==> config.mk <==
export PLATFORM = asap7
export DESIGN_NAME = blob_centroid
export DESIGN_NICKNAME = d
export VERILOG_FILES = /design/src/rtl/chase_pkg.sv /design/src/rtl/seq_divider.sv /design/src/rtl/blob_centroid.sv
export SDC_FILE = /design/constraint.sdc
export NUM_CORES = 1
export LEC_CHECK = 0
export BUFFER_PORTS_ARGS = -buffer_cell BUFx2_ASAP7_75t_R
export CAP_MARGIN = 15
export CORE_ASPECT_RATIO = 0.6
export CORE_UTILIZATION = 35
export CORNER = TC
export DETAILED_ROUTE_END_ITERATION = 6
export HOLD_SLACK_MARGIN = 6.0
export PLACE_DENSITY = 0.58
export SLEW_MARGIN = 30
export SYNTH_ARGS = -nofsm -noshare
export SYNTH_HDL_FRONTEND = slang
export SYNTH_SLANG_ARGS = --single-unit
==> constraint.sdc <==
# times in ps, capacitances in fF
create_clock -name clk -period 1030 [get_ports clk]
set_clock_uncertainty 5 [all_clocks]
set_input_delay 103 -clock clk [delete_from_list [all_inputs] [get_ports clk]]
set_output_delay 103 -clock clk [all_outputs]
set_load 5 [all_outputs]
==> src/rtl/chase_pkg.sv <==
// chase_pkg: shared constants and types for the blob locator.
// Screen geometry, output widths and the blob FSM state type.
package chase_pkg;

  localparam int SCREEN_W = 320;
  localparam int SCREEN_H = 240;
  localparam int X_W      = 9;
  localparam int Y_W      = 8;
  localparam int RAD_W    = 7;

  localparam logic [X_W-1:0]   OFFSCREEN_X = 9'h1FF;
  localparam logic [RAD_W-1:0] RAD_MAX     = '1;

  typedef enum logic [1:0] {
    ACCUM,
    DIVIDE,
    PUBLISH
  } blob_state_t;

  // Halve a blob extent and clamp it to the radius range.
  function automatic logic [RAD_W-1:0] rad_sat(
    input logic [X_W:0] ext
  );
    logic [X_W:0] half;
    half = ext >> 1;
    if (half > (X_W+1)'(RAD_MAX)) return RAD_MAX;
    return half[RAD_W-1:0];
  endfunction

endpackage

==> src/rtl/seq_divider.sv <==
// seq_divider: restoring divider, one quotient bit per cycle.
// done pulses in the last iteration; quotient is valid with it.
module seq_divider #(
  parameter int DIV_W = 25,
  parameter int DSR_W = 17,
  parameter int Q_W   = DIV_W
) (
  input  logic             clk,
  input  logic             rst,
  input  logic             start,
  input  logic [DIV_W-1:0] dividend,
  input  logic [DSR_W-1:0] divisor,
  output logic             busy,
  output logic             done,
  output logic [Q_W-1:0]   quotient
);

  localparam int CW = $clog2(DIV_W + 1);

  logic [DIV_W-1:0] dvd_q, dvd_nx;
  logic [DSR_W-1:0] dsr_q, rem_q, rem_nx;
  logic [DSR_W:0]   shifted, diff;
  logic             qbit;
  logic [CW-1:0]    step_q;

  // One trial subtraction; quotient bits shift in behind the dividend.
  always_comb begin
    shifted  = {rem_q, dvd_q[DIV_W-1]};
    diff     = shifted - {1'b0, dsr_q};
    qbit     = ~diff[DSR_W];
    rem_nx   = qbit ? diff[DSR_W-1:0] : shifted[DSR_W-1:0];
    dvd_nx   = {dvd_q[DIV_W-2:0], qbit};
    done     = busy && (step_q == CW'(DIV_W - 1));
    quotient = dvd_nx[Q_W-1:0];
  end

  // Iteration registers; a start always reloads the operands.
  always_ff @(posedge clk) begin
    if (rst) begin
      busy   <= 1'b0;
      step_q <= '0;
      rem_q  <= '0;
      dvd_q  <= '0;
      dsr_q  <= '0;
    end else if (start) begin
      busy   <= 1'b1;
      step_q <= '0;
      rem_q  <= '0;
      dvd_q  <= dividend;
      dsr_q  <= divisor;
    end else if (busy) begin
      rem_q  <= rem_nx;
      dvd_q  <= dvd_nx;
      step_q <= step_q + 1'b1;
      if (done) busy <= 1'b0;
    end
  end

endmodule

==> src/rtl/blob_centroid.sv <==
// blob_centroid: per-frame blob centroid x and radius.
// Define BLOB_VERTICAL_RAD_EN to include blob height in the radius.
module blob_centroid
  import chase_pkg::*;
#(
  parameter int MIN_PIXELS = 16,
  parameter int DIV_W      = 25
) (
  input  logic             clk,
  input  logic             rst,
  input  logic             pix_valid,
  input  logic             pix_match,
  input  logic [X_W-1:0]   hcount,
  input  logic [Y_W-1:0]   vcount,
  input  logic             frame_done,
  output logic [X_W-1:0]   pre_x,
  output logic [RAD_W-1:0] pre_rad,
  output logic             out_valid,
  output logic             busy,
  output logic             overrun
);

  localparam int CNT_W = 17;

  blob_state_t state_q, state_d;

  logic             hit, big, start;
  logic             div_busy, div_done;
  logic [DIV_W-1:0] sum_x, sum_nx;
  logic [CNT_W-1:0] cnt, cnt_nx;
  logic [X_W-1:0]   min_x, max_x, min_nx, max_nx;
  logic [X_W-1:0]   quot;
  logic [X_W:0]     width, ext;
  logic [RAD_W-1:0] rad_nx, rad_q;

`ifdef BLOB_VERTICAL_RAD_EN
  logic [Y_W-1:0] min_y, max_y, min_ny, max_ny;
  logic [Y_W:0]   height;

  // Vertical extent of this frame, including a same-cycle match.
  always_comb begin
    min_ny = min_y;
    max_ny = max_y;
    if (hit && vcount < min_y) min_ny = vcount;
    if (hit && vcount > max_y) max_ny = vcount;
    height = {1'b0, max_ny} - {1'b0, min_ny} + 1'b1;
  end

  // Vertical extent registers, cleared at every frame boundary.
  always_ff @(posedge clk) begin
    if (rst || frame_done) begin
      min_y <= '1;
      max_y <= '0;
    end else begin
      min_y <= min_ny;
      max_y <= max_ny;
    end
  end
`else
  logic unused_vcount;
  assign unused_vcount = ^vcount;
`endif

  // Next accumulator values and the radius they imply.
  always_comb begin
    hit    = pix_valid & pix_match;
    sum_nx = sum_x;
    cnt_nx = cnt;
    min_nx = min_x;
    max_nx = max_x;
    if (hit) begin
      sum_nx = sum_x + DIV_W'(hcount);
      cnt_nx = cnt + 1'b1;
      if (hcount < min_x) min_nx = hcount;
      if (hcount > max_x) max_nx = hcount;
    end
    width = {1'b0, max_nx} - {1'b0, min_nx} + 1'b1;
    ext   = width;
`ifdef BLOB_VERTICAL_RAD_EN
    if ({1'b0, height} > width) ext = {1'b0, height};
`endif
    rad_nx    = rad_sat(ext);
    big       = cnt_nx >= CNT_W'(MIN_PIXELS);
    start     = (state_q == ACCUM) && frame_done && big;
    overrun   = frame_done && (state_q != ACCUM);
    out_valid = (state_q == PUBLISH);
    busy      = div_busy;
  end

  // Frame accumulators; frame_done snapshots then clears them.
  always_ff @(posedge clk) begin
    if (rst || frame_done) begin
      sum_x <= '0;
      cnt   <= '0;
      min_x <= OFFSCREEN_X;
      max_x <= '0;
    end else begin
      sum_x <= sum_nx;
      cnt   <= cnt_nx;
      min_x <= min_nx;
      max_x <= max_nx;
    end
  end

  // Radius snapshot held while the divide runs.
  always_ff @(posedge clk) begin
    if (rst) rad_q <= '0;
    else if (start) rad_q <= rad_nx;
  end

  seq_divider #(
    .DIV_W (DIV_W),
    .DSR_W (CNT_W),
    .Q_W   (X_W)
  ) u_div (
    .clk      (clk),
    .rst      (rst),
    .start    (start),
    .dividend (sum_nx),
    .divisor  (cnt_nx),
    .busy     (div_busy),
    .done     (div_done),
    .quotient (quot)
  );

  // State register.
  always_ff @(posedge clk) begin
    if (rst) state_q <= ACCUM;
    else state_q <= state_d;
  end

  // Next-state logic.
  always_comb begin
    state_d = state_q;
    unique case (state_q)
      ACCUM:
        if (frame_done) state_d = big ? DIVIDE : PUBLISH;
      DIVIDE:
        if (div_done) state_d = PUBLISH;
      PUBLISH:
        state_d = ACCUM;
      default:
        state_d = ACCUM;
    endcase
  end

  // Published outputs, loaded on entry to PUBLISH and held otherwise.
  always_ff @(posedge clk) begin
    if (rst) begin
      pre_x   <= OFFSCREEN_X;
      pre_rad <= '0;
    end else if (state_q == ACCUM && frame_done && !big) begin
      pre_x   <= OFFSCREEN_X;
      pre_rad <= '0;
    end else if (state_q == DIVIDE && div_done) begin
      pre_x   <= quot;
      pre_rad <= rad_q;
    end
  end

endmodule

Word level (Yosys, flattened, before mapping)
Index checks and enable logic that the tools add are counted.
Cells by class
  magnitude comparators: 4
  reduce and logical (&&, ||, !) cells: 14
  bitwise logic cells: 2
  $add $sub $neg: 6
  mux-type cells: 19
  eq/ne operators: 5
Operator list (count)
  $mux W25: 3
  $mux W9: 4
  $mux W17: 2
  $add A25 B9 Y25: 1
  $sub A18 B17 Y18: 1
  $add A17 B1 Y17 const B: 1
  $ge A17 B5 Y1 const B: 1
  $mux W7: 2
  $add A10 B1 Y10 const B: 1
  $sub A9 B9 Y10: 1
  $gt A9 B7 Y1 const B: 1
  $gt A9 B9 Y1: 1
  $lt A9 B9 Y1: 1
  $logic_and A1 B1 Y1: 6
  $mux W2: 3
  $add A5 B1 Y5 const B: 1
  $eq A5 B5 Y1 const B: 1
  $mux W1: 4
  $ne A2 B2 Y1 const B: 2
  $pmux W2 S2: 1
  $reduce_bool A2 Y1: 2
  $reduce_or A2 Y1: 2
  $eq A2 B1 Y1 const B: 1
  $eq A2 B2 Y1 const B: 1
  6 further kinds: 6
Storage, ports and cells
  word-level logic and storage cells: 63
  input port bits: 22
  output and inout bits: 19
  register bits: 150

Depth between registers and ports, before layout
Gate-level depths: netlist (run 1).
  depth in word-level cells: 8
  depth in mapped cells: 22
  gate-level depth less buffers: 22

Cells and area by module
From an unflattened synthesis (run 1), not the netlist that was laid out.
Unflattened totals
  cell total of the unflattened synthesis: 1071
  area total of the unflattened synthesis: 138.539 µm²
Modules (own cells, without submodules)
  blob_centroid: cells an instance 579, area an instance 76.385 µm², instances 1, seq. area each 24.786 µm²
  seq_divider: cells an instance 492, area an instance 62.155 µm², instances 1, seq. area each 18.954 µm²

Worst setup path before layout (run 1)
Ideal clock, no wire load.
  path type: in2reg
  start point: input hcount[0]
  end point: register u_div.dvd_q[24]
  arrival: 750.0 ps
  path slack: 257.8 ps
  library setup time: 17.2 ps
  stages: 22
  path through: BUFx2 -> AND2x2 -> FAx1 -> MAJx2 -> MAJx2 -> MAJx2 -> AO21x1 -> OAI21x1 -> MAJx2 -> MAJx2 -> FAx1 -> OR3x1 -> OR2x2 -> OR3x1 -> OR2x2 -> OR3x1 -> OR2x2 -> OR3x1 -> OR5x1 -> XOR2x2 -> AO21x1 -> AND2x2
On the way
  word-level cells in the longest chain between the ends: 3
RTL lines
  from (decl): line blob_centroid.sv:13  | input logic [X_W-1:0] hcount,
  $add A25 B9 Y25: line blob_centroid.sv:72  | sum_nx = sum_x + DIV_W'(hcount);
  $mux W25: line blob_centroid.sv:71  | if (hit) begin
  $mux W25: line seq_divider.sv:45  | end else if (start) begin
  to (signal assigned): line seq_divider.sv:49  | dvd_q <= dividend;
  to (signal assigned): line seq_divider.sv:53  | dvd_q <= dvd_nx;
  to (decl): line seq_divider.sv:20  | logic [DIV_W-1:0] dvd_q, dvd_nx;
No other way between the ends.
A chain may end at the register's enable or synchronous reset.

Worst setup path after layout (run 1)
  start point: register sum_x[0]
  end point: register u_div.dvd_q[24]
On the way
  word-level cells in the longest chain between the ends: 3
RTL lines
  from (decl): line blob_centroid.sv:29  | logic [DIV_W-1:0] sum_x, sum_nx;
  from (signal assigned): line blob_centroid.sv:98  | sum_x <= sum_nx;
  $add A25 B9 Y25: line blob_centroid.sv:72
  $mux W25: line blob_centroid.sv:71
  $mux W25: line seq_divider.sv:45
No other way between the ends.

==> summary.md, run 1 <==
| Metric | Value |
|---|---|
| Drt wl/cell | 2.24 um |
| Setup bufs post-CTS | 0 |
| Mapped Nets | 1,113 |
| WL M4 | 237 um |
| Layout cell share with drive strength beyond 1 | 40.0% |
| Drt first-iter violations | 216 |
| Site Rows | 56 |
| End of the critical path | u_div.dvd_q[24] |
| Hold Crit Class | reg -> reg |
| Cts repair resizes | 0 |
| Clock Sinks | 150 |
| Relative slew slack | 39.9% |
| Unrepaired setup endpoints after global routing | no |
| Critical path startpoint category | flip-flop |
| P per Cell Area | 3020 nW/um2 |
| WL M3 | 1050 um |
| Mapped Cells | 1,084 |
| R2R cell count | 22 |
| Worst Max-Slew Pin Slew | 192 ps |
| Die area | 480 um2 |
| DP HPWL | 1980 um |
| Critical Path End Type | flip-flop |
| Fin. max-slew vios | 0 |
| Pleak | 153 nW |
| Cell with the most instances after synthesis | DFFHQNx1 |
| R2r endpoint | u_div.dvd_q[24] |
| Critical setup path kind | reg -> reg |
| Fin. Hold Viols | 0 |
| Routed Antenna Nets | 0 |
| Hold_buf cts | 0 |
| Final WL | 2770 um |
| Initial Utilization | 35.7% |
| Avg Inst Size Synth | 0.127 um2 |
| Post-synth cell types | 40 |
| Final core utilization | 38.3% |
| Vias in the first global route | 8,033 |
| Pin count of the biggest net entering global routing | 46 |
| ANT cells | 0 |
| CP Launch Point | sum_x[0] |
| Fillers | 1,801 |
| Synth top area cells | DFFHQNx1, AND2x2, OA211x2 |
| Bufs on Longest Clock Path | 2 |
| Max frequency | 1350 MHz |
| Final Cycle Share | 71.9% |
| Ys Warns | 1 |
| Minimum clock period | 740 ps |
| Residual DRC | 0 |
| Global-route wire length before repair | 4290 um |
| GRT overflow | 0 |
| GRT Resource Usage Total | 7.02% |
| GP Congestion | 0.577 |
| Num ports | 41 |
| Data required, critical path | 1091 ps |
| Max Cap Viol | 0 |
| Top_reg_cell synth | DFFHQNx1 |
| Top cells by instance count after synthesis | DFFHQNx1, AND2x2, NAND2x1 |
| TritonCTS Buffers | 17 |
| Yosys reg bits | 150 |
| Leading area contributor after synthesis | DFFHQNx1 |
| Area grow syn2layout | 7.49% |
| CTS tree | done |
| Post-synthesis sequential area ratio | 31.7% |
| Worst r2r src | sum_x[0] |
| Die width | 27.6 um |
| CTS clock-pin slew for the worst setup and hold paths | 13 ps |
| Die Y | 17.4 um |
| Routed via count | 9,323 |
| TNS Setup | 0 ps |
| Mapped Area | 138 um2 |
| Fraction of registers with async set/reset | 0% |
| Drt pass-1 iters | 4 |
| WP data arrival | 801 ps |
| Nets@finish | 1,109 |
| Detailed-route vias per instance | 7.56 |
| Min-delay src | state_q[1] |
| Core area | 387 um2 |
| H-Tree Depth | 4 |
| CP max FO | 4 |
| Root Buffer | BUFx8 |
| Final setup vio count | 0 |
| Clk Latency, worst-skew pair | 81 ps |
| WL M2 | 1440 um |
| Port bufs | 32 |
| Synth top area share | 31.7% |
| Worst VDD drop | 1480 uV |
| Status | completed |
| Reg-to-reg setup timing slack | 290 ps |
==> worst max-delay path, stage by stage (launching register included) <==
cell	delay, ps
DFFHQNx1	55
INVx1	12
AND2x2	22
FAx1	23
MAJx2	36
MAJx2	31
MAJx2	29
AO21x1	25
OAI21x1	12
MAJx2	29
MAJx2	26
FAx1	24
OR3x1	47
OR2x2	34
OR3x1	39
OR2x2	32
OR3x1	39
OR2x2	33
OR3x1	41
OR5x1	53
XOR2x2	37
AO21x1	18
AND2x2	19
==> power breakdown <==
| part | internal [mW] | switching (mW) | total (mW) |
|---|---|---|---|
| registers | 0.175 | 0.00139 | 0.177 |
| clock network | 0.152 | 0.0807 | 0.233 |
| logic | 0.0165 | 0.0223 | 0.0389 |
==> registers in the layout (all words and copies together), names as in the netlist <==
signal,cells
cnt,17
max_x,9
min_x,9
pre_rad,7
pre_x,9
rad_q,7
state_q,2
sum_x,25
u_div.busy,1
u_div.dsr_q,17
u_div.dvd_q,25
u_div.rem_q,17
u_div.step_q,5
==> placed cells by master (no fill, tap or decap), types with 7 or more instances in the layout <==
master	n
OA21x2	27
AOI21x1	17
OR4x1	10
AO221x1	10
BUFx2	32
OR3x1	47
FAx1	7
AOI221x1	12
DFFHQNx1	149
NOR2x1	24
XNOR2x2	51
XOR2x2	36
INVx1	95
AND2x2	118
OR2x2	25
AND5x1	7
NAND2x1	98
OA211x2	75
MAJx2	20
AO22x1	8
AND4x1	16
AND3x1	41
BUFx16f	16
AO21x1	68
OAI21x1	24
==> worst min path at each step <==
stage	end	slack (ps)	depth (start not counted)
finish	state_q[1]	58	1
global route	state_q[0]	58	2
CTS	pre_x[2]	58	2
detailed placement	state_q[1]	58	1
global placement	state_q[1]	57	1
floorplan	state_q[1]	54	1
==> cell families after synthesis <==
family,synth area share (%)
compound gates,22.7
xor+xnor,10.2
fa+ha+maj,2.94
buf+inv,6.36
flops,31.7
simple gates,26.1
==> layout make-up <==
cell class / instances / area, um2 / area share, %
Tap cell: 141 / 4.11 / 2.77
Inverter: 95 / 4.16 / 2.80
Clock inverter: 5 / 0.685 / 0.462
Timing Repair Buffer: 37 / 2.77 / 1.87
Sequential cell: 150 / 43.8 / 29.5
Clock buffer: 27 / 7.38 / 4.97
Multi-Input combinational cell: 779 / 85.5 / 57.6
==> metal layers <==
layer  up-vias  track usage, %  share of wire [%]
M1        3714               -                  -
M2        5175            20.2                 52
M3         380            10.5                 38
M4          52            2.59                8.6
M5           2            1.49                1.4
M6           0               0                  0
M7           -               0                  0
==> through the flow <==
step	cells	setup WS (ps)	hold WS [ps]	total power, mW	instance area (um2)
6_report	1234	290	58.4	0.449	148
5_1_grt	1234	266	58.3	0.460	148
3_3_place_gp	1202	219	56.6	0.220	140
4_1_cts	1234	288	57.7	0.452	148
2_1_floorplan	1084	258	54.5	0.215	138
3_5_place_dp	1202	217	57.9	0.220	140
(Power assumes the default switching activity.)
==> run 2: changes to the inputs <==
--- a/config.mk
+++ b/config.mk
@@ -5,6 +5,7 @@
 export SDC_FILE = /design/constraint.sdc
 export NUM_CORES = 1
 export LEC_CHECK = 0
+export ABC_AREA = 1
 export BUFFER_PORTS_ARGS = -buffer_cell BUFx2_ASAP7_75t_R
 export CAP_MARGIN = 15
 export CORE_ASPECT_RATIO = 0.6
==> constraint.sdc (replaced) <==
# times in ps, capacitances in fF
create_clock -name clk -period 715 [get_ports clk]
set_clock_uncertainty 5 [all_clocks]
set_input_delay 71.5 -clock clk [delete_from_list [all_inputs] [get_ports clk]]
set_output_delay 71.5 -clock clk [all_outputs]
set_load 5 [all_outputs]
==> run 2 against run 1 <==
Sequential cell count stayed put. First-iteration DRC count is 43% lower. Routed wire length is 0.94% lower. Register-to-register slack worse by 220 ps. Synthesized cell count is 11% higher.
==> summary.md, run 2 <==
| Metric | Value |
|---|---|
| Status | completed |
| Worst Max-Slew Pin Slew | 177 ps |
| Root Buffer | BUFx8 |
| Residual DRC | 0 |
| Setup bufs post-CTS | 0 |
| Main combinational cell family by area after synthesis | simple AND/OR/NAND/NOR gates |
| Bufs on Longest Clock Path | 2 |
| Cell with the most instances after synthesis | NOR2x1 |
| WP buf/inv | 1 |
| Drt pass-1 iters | 4 |
| Die width | 28.3 um |
| Site Rows | 58 |
| CTS clock-pin slew for the worst setup and hold paths | 13 ps |
| Vias in the first global route | 8,336 |
| Area grow syn2layout | 8.90% |
| GRT Resource Usage Total | 6.71% |
| Avg Inst Size Synth | 0.121 um2 |
| CP max FO | 4 |
| Mapped Cells | 1,198 |
| GP Congestion | 0.558 |
| Reg-to-reg setup timing slack | 71 ps |
| Drt wl/cell | 1.99 um |
| Min-delay src | rst |
| Fillers | 1,996 |
| Slowest CP cell | DFFHQNx1 |
| H-Tree Depth | 4 |
| Sw Ratio | 23.0% |
| Top cells by instance count after synthesis | NOR2x1, INVx1, DFFHQNx1 |
| Synth top area share | 30.1% |
| ANT cells | 0 |
| CP delay by family, top | simple AND/OR/NAND/NOR gates |
| Psw | 157 uW |
| Routed Antenna Nets | 0 |
| Final WL | 2740 um |
| CTS tree | done |
| Pin count of the biggest net entering global routing | 61 |
| Num ports | 41 |
| Drt first-iter violations | 124 |
| XOR/XNOR Fraction of Synth Area | 8.83% |
| Cts repair resizes | 0 |
| Commonest cells after routing, fill and taps aside | NOR2x1, INVx1, DFFHQNx1, AOI21x1, NAND2x1 |
| Fin. max-slew vios | 0 |
| WP data arrival | 697 ps |
| Most common cell after layout, fill and taps aside | NOR2x1 |
| Instance count on the critical path | 24 |
| CP dominant cell by count | NOR2x1 |
| Max Cap Viol | 0 |
| Compound-Gate Fraction of Synth Area | 24.0% |
| Fin. Hold Viols | 0 |
| TNS Setup | 0 ps |
| Critical path startpoint category | flip-flop |
| Post-synth cell types | 38 |
| R2r endpoint | u_div.dvd_q[22] |
| Detailed-route vias per instance | 6.89 |
| Sequential share of power | 37.2% |
| Data required, critical path | 769 ps |
| Top_reg_cell synth | DFFHQNx1 |
| Pleak | 152 nW |
| Largest regs | sum_x x25, u_div.dvd_q x25 |
| Port bufs | 32 |
| Mapped Area | 145 um2 |
| DP HPWL | 2060 um |
| Fraction of registers with async set/reset | 0% |
| Routed via count | 9,479 |
| Ys Warns | 1 |
| Logic pwr share | 9.1% |
| Clock power share | 53.8% |
| Synth top area cells | DFFHQNx1, NOR2x1, AOI21x1 |
| Final setup vio count | 0 |
| GRT overflow | 0 |
| Global-route wire length before repair | 4300 um |
| Worst VDD drop | 2480 uV |
| Fin Hold WS | 36.1 ps |
| Final Cycle Share | 90.0% |
| Worst path cell trace | NOR2x1 -> FAx1 -> INVx1 -> OA21x2 -> OA21x2 -> AO21x1 -> OA21x2 -> NAND2x1 -> AOI22x1 -> FAx1 -> NOR2x1 -> NAND2x1 -> NOR2x1 -> NAND2x1 -> NOR2x1 -> AND2x2 -> AND4x1 -> AND3x1 -> NAND2x1 -> OR3x1 -> AO21x1 -> NOR2x1 -> AOI21x1 -> AOI21x1 |
| Yosys reg bits | 150 |
| Clk Latency, worst-skew pair | 81 ps |
| P_int | 526 uW |
| Overall power | 684 uW |
| Hold Path Depth | 2 |
| Mapped Nets | 1,227 |
| Nets@finish | 1,245 |
| Hold Crit Class | in -> reg |
| Crit path largest cell delay | 58 ps |
| Post-synthesis sequential area ratio | 30.1% |
| Critical Path End Type | flip-flop |
| Clock Sinks | 150 |
| Leading area contributor after synthesis | DFFHQNx1 |
| R2R cell count | 24 |
| Minimum clock period | 644 ps |
| P per Cell Area | 4320 nW/um2 |
| Endpoint, Worst Hold | u_div.dvd_q[11] |
| Hold_buf cts | 0 |
| Max frequency | 1550 MHz |
| Unrepaired setup endpoints after global routing | no |
| Simple-Gate Fraction of Synth Area | 28.2% |
| TritonCTS Buffers | 17 |
| Core area | 411 um2 |
| Layout cell share with drive strength beyond 1 | 22.1% |
| Worst r2r src | sum_x[0] |
| Relative slew slack | 44.8% |
| Initial Utilization | 35.3% |
| Adder-cell share of the synthesized area | 1.25% |
| Die Y | 17.8 um |
| Critical setup path kind | reg -> reg |
| Die area | 503 um2 |
## run 2: changes by cell type in the layout (fill, tap and decap cells not counted), sizes merged, moves of 39 or more
cell / before / now
INV: 99 / 160
AND2: 118 / 45
OA211: 75 / 2
NOR2: 24 / 205
AOI21: 17 / 134
OR3: 47 / 8
## run 2: metal layers
metal / GRT usage [%] / part of all wire [%] / up-vias / wire [um]
M2: 19.4 / 53 / 5251 / 1450
M7: 0 / 0 / - / 0
M5: 1.73 / 2.4 / 0 / 65
M6: 0 / 0 / 0 / 0
M4: 1.52 / 5.1 / 44 / 141
M1: - / - / 3834 / -
M3: 10.5 / 40 / 350 / 1080
## run 2: stage by stage
step / util (%) / std cells / cell area [um2] / setup slack, ps
global placement: 36.2 / 1340 / 149 / 42.8
detailed placement: 36.2 / 1340 / 149 / 36.3
global route: 38.5 / 1375 / 158 / 38.4
floorplan: - / 1198 / 145 / 69.9
finish: 38.5 / 1375 / 158 / 71.3
CTS: 38.4 / 1372 / 158 / 67.2
## run 2: worst max-delay path by stage
stage / from / end
floorplan: hcount[0] / u_div.dvd_q[22]
global placement: hcount[0] / u_div.dvd_q[22]
detailed placement: hcount[0] / u_div.dvd_q[22]
CTS: sum_x[0] / u_div.dvd_q[22]
global route: sum_x[0] / u_div.dvd_q[22]
finish: sum_x[0] / u_div.dvd_q[22]
## run 2: area by class of cell
type	count	area [um2]	share of cell area (%)
clock buffers	27	8.34	5.27
multi-input cells	842	90.4	57.1
well taps	146	4.26	2.69
repair buffers	50	4.26	2.69
inverters	155	6.85	4.33
clock inverters	5	0.365	0.230
flip-flops and latches	150	43.7	27.6
## run 2: power groups by stage
stage	Sequential, mW	Combinational, mW	Clock, mW
floorplan	0.260	0.0548	0
global placement	0.261	0.0608	0
detailed placement	0.261	0.0611	0
CTS	0.254	0.0612	0.372
global route	0.254	0.0648	0.382
finish	0.254	0.0620	0.367
## run 2: kinds of logic after synthesis
kind of cell,after synthesis
xor gates and xnor gates,80
adders and majority gates,10
buffers and inverters,206
DFF,150
and+or+nand+nor,433
AOI/OAI and AO/OA,319
## run 2: worst register-to-register path, stage by stage, from the launching register on
cell and delay, ps:
DFFHQNx1 58, NOR2x1 20, FAx1 19, INVx1 23, OA21x2 27, OA21x2 26, AO21x1 21, OA21x2 26
NAND2x1 15, AOI22x1 21, FAx1 28, NOR2x1 25, NAND2x1 17, NOR2x1 21, NAND2x1 17, NOR2x1 19
AND2x2 26, AND4x1 42, AND3x1 41, NAND2x1 22, OR3x1 31, AO21x1 27, NOR2x1 16, AOI21x1 14
AOI21x1 15
==> run 3: changes to the inputs <==
--- a/config.mk
+++ b/config.mk
@@ -5,12 +5,12 @@
 export SDC_FILE = /design/constraint.sdc
 export NUM_CORES = 1
 export LEC_CHECK = 0
-export ABC_AREA = 1
 export BUFFER_PORTS_ARGS = -buffer_cell BUFx2_ASAP7_75t_R
 export CAP_MARGIN = 15
 export CORE_ASPECT_RATIO = 0.6
 export CORE_UTILIZATION = 35
 export CORNER = TC
+export CTS_CLUSTER_SIZE = 14
 export DETAILED_ROUTE_END_ITERATION = 6
 export HOLD_SLACK_MARGIN = 6.0
 export PLACE_DENSITY = 0.58
==> run 3 against run 2 <==
Critical endpoint is now u_div.dvd_q[24]. Sequential share of layout area increased by 1.6 points. Power decreased by 9.7%. Setup slack got worse by 36 ps. Critical path depth decreased by 2. Maximum frequency decreased by 5.3%.
==> summary.md, run 3 (same netlist as run 1, synthesis figures left out) <==
| Metric | Value |
|---|---|
| Status | completed |
| Drt pass-1 iters | 4 |
| WP data arrival | 741 ps |
| Port bufs | 32 |
| Clock Sinks | 150 |
| Data required, critical path | 776 ps |
| Max Cap Viol | 0 |
| GRT Resource Usage Total | 7.27% |
| Drt wl/cell | 2.25 um |
| Relative slew slack | 40.4% |
| Placed Area | 143 um2 |
| Critical setup path kind | reg -> reg |
| Cts repair resizes | 0 |
| WL M2 | 1510 um |
| End of the critical path | u_div.dvd_q[24] |
| Pin count of the biggest net entering global routing | 46 |
| Die area | 480 um2 |
| GP Congestion | 0.584 |
| Fin Hold WS | 26.3 ps |
| Initial Utilization | 35.7% |
| Area grow syn2layout | 8.37% |
| Hold Path Depth | 2 |
| Max frequency | 1470 MHz |
| CP Launch Point | sum_x[0] |
| Routed Antenna Nets | 0 |
| Minimum clock period | 680 ps |
| CP dominant cell by count | MAJx2 |
| Setup bufs post-CTS | 0 |
| Reg-to-reg setup timing slack | 35 ps |
| Worst path cell trace | INVx1 -> AND2x4 -> FAx1 -> MAJx2 -> MAJx2 -> MAJx2 -> AO21x1 -> OAI21x1 -> MAJx2 -> MAJx2 -> FAx1 -> OR3x1 -> OR2x2 -> OR3x1 -> OR2x2 -> OR3x1 -> OR2x2 -> OR3x1 -> OR5x1 -> XOR2x2 -> AO21x1 -> AND2x2 |
| GRT overflow | 0 |
| Final Cycle Share | 95.1% |
| Hold_buf cts | 0 |
| P per Cell Area | 4120 nW/um2 |
| R2R cell count | 22 |
| Commonest cells after routing, fill and taps aside | DFFHQNx1, AND2x2, NAND2x1, INVx1, OA211x2 |
| Worst r2r src | sum_x[0] |
| Die Y | 17.4 um |
| Placed Cells | 1,227 |
| WL M4 | 204 um |
| DP HPWL | 2050 um |
| Hold Crit Class | in -> reg |
| Fin. Hold Viols | 0 |
| H-Tree Depth | 4 |
| R2r endpoint | u_div.dvd_q[24] |
| TritonCTS Buffers | 17 |
| Vias in the first global route | 8,284 |
| Clk Latency, worst-skew pair | 82 ps |
| Drt first-iter violations | 185 |
| Root Buffer | BUFx8 |
| Fin area | 150 um2 |
| CTS tree | done |
| Core area | 387 um2 |
| Detailed-route vias per instance | 7.53 |
| Layout cell share with drive strength beyond 1 | 41.3% |
| Critical Path End Type | flip-flop |
| Instance count on the critical path | 22 |
| Site Rows | 56 |
| Global-route wire length before repair | 4410 um |
| CTS clock-pin slew for the worst setup and hold paths | 13 ps |
| Crit path largest cell delay | 55 ps |
| Final setup vio count | 0 |
| Residual DRC | 0 |
| Worst VDD drop | 2060 uV |
| Slowest CP cell | DFFHQNx1 |
| Worst Max-Slew Pin Slew | 191 ps |
| ANT cells | 0 |
| Most common cell after layout, fill and taps aside | DFFHQNx1 |
| Num ports | 41 |
| Fin. max-slew vios | 0 |
| Nets@finish | 1,134 |
| Critical path startpoint category | flip-flop |
| Routed via count | 9,486 |
| Die width | 27.6 um |
| Pleak | 156 nW |
| CP max FO | 3 |
| CP delay by family, top | simple AND/OR/NAND/NOR gates |
| WL M3 | 1070 um |
| Unrepaired setup endpoints after global routing | no |
| Non-filler instance count after layout | 1,259 |
| WP buf/inv | 1 |
| Overall power | 617 uW |
| Bufs on Longest Clock Path | 2 |
| Fillers | 1,863 |
| Final WL | 2830 um |
| Largest regs | sum_x x25, u_div.dvd_q x25 |
[run 3: cell types whose count changed in the layout (fill, tap and decap cells not counted), sizes merged, moves of 14 or more]
cell | before | now
AND2 | 45 | 118
AND3 | 21 | 41
AOI21 | 134 | 17
INV | 160 | 100
MAJ | 3 | 20
NAND2 | 116 | 98
NOR2 | 205 | 24
NOR3 | 16 | 2
OA211 | 2 | 75
OAI21 | 54 | 24
OR2 | 3 | 25
OR3 | 8 | 47
XNOR2 | 37 | 51
[run 3: final cells by class]
type	instances	area, um2	share of cell area, %
clock buffer	27	6.60	4.42
clock inverter	5	0.423	0.283
inverter	95	4.16	2.78
multi-input combinational	779	85.6	57.2
sequential	150	43.8	29.2
tap	141	4.11	2.75
timing repair buffer	62	4.96	3.31
[run 3: worst min path at each step]
stage / from / endpoint / slack [ps]
after floorplan: state_q[1] / state_q[1] / 54
after global placement: state_q[1] / state_q[1] / 57
after detailed placement: state_q[1] / state_q[1] / 57
after CTS: rst / state_q[0] / 26
after global routing: rst / state_q[0] / 24
final: rst / state_q[0] / 26
[run 3: through the flow]
| step | setup TNS [ps] | util, % | worst slack, ps |
|---|---|---|---|
| 2_1_floorplan | -4.28 | - | -4.28 |
| 3_3_place_gp | 0 | 36.8 | 16.4 |
| 3_5_place_dp | 0 | 36.8 | 15.7 |
| 4_1_cts | 0 | 38.7 | 32.1 |
| 5_1_grt | 0 | 38.7 | 12.8 |
| 6_report | 0 | 38.7 | 35.0 |
[run 3: layer usage]
layer  track usage, %  vias to the layer above  share of wire [%]
M1                  -                     3764                  -
M2               21.5                     5277                 53
M3               10.9                      401                 38
M4               1.94                       44                7.2
M5               1.53                        0                1.4
M6                  0                        0                  0
M7                  0                        -                  0
[run 3: power breakdown]
part	internal, mW	total, mW	switching (mW)
Sequential	0.252	0.254	0.00187
Clock	0.193	0.305	0.112
Combinational	0.0252	0.0581	0.0327
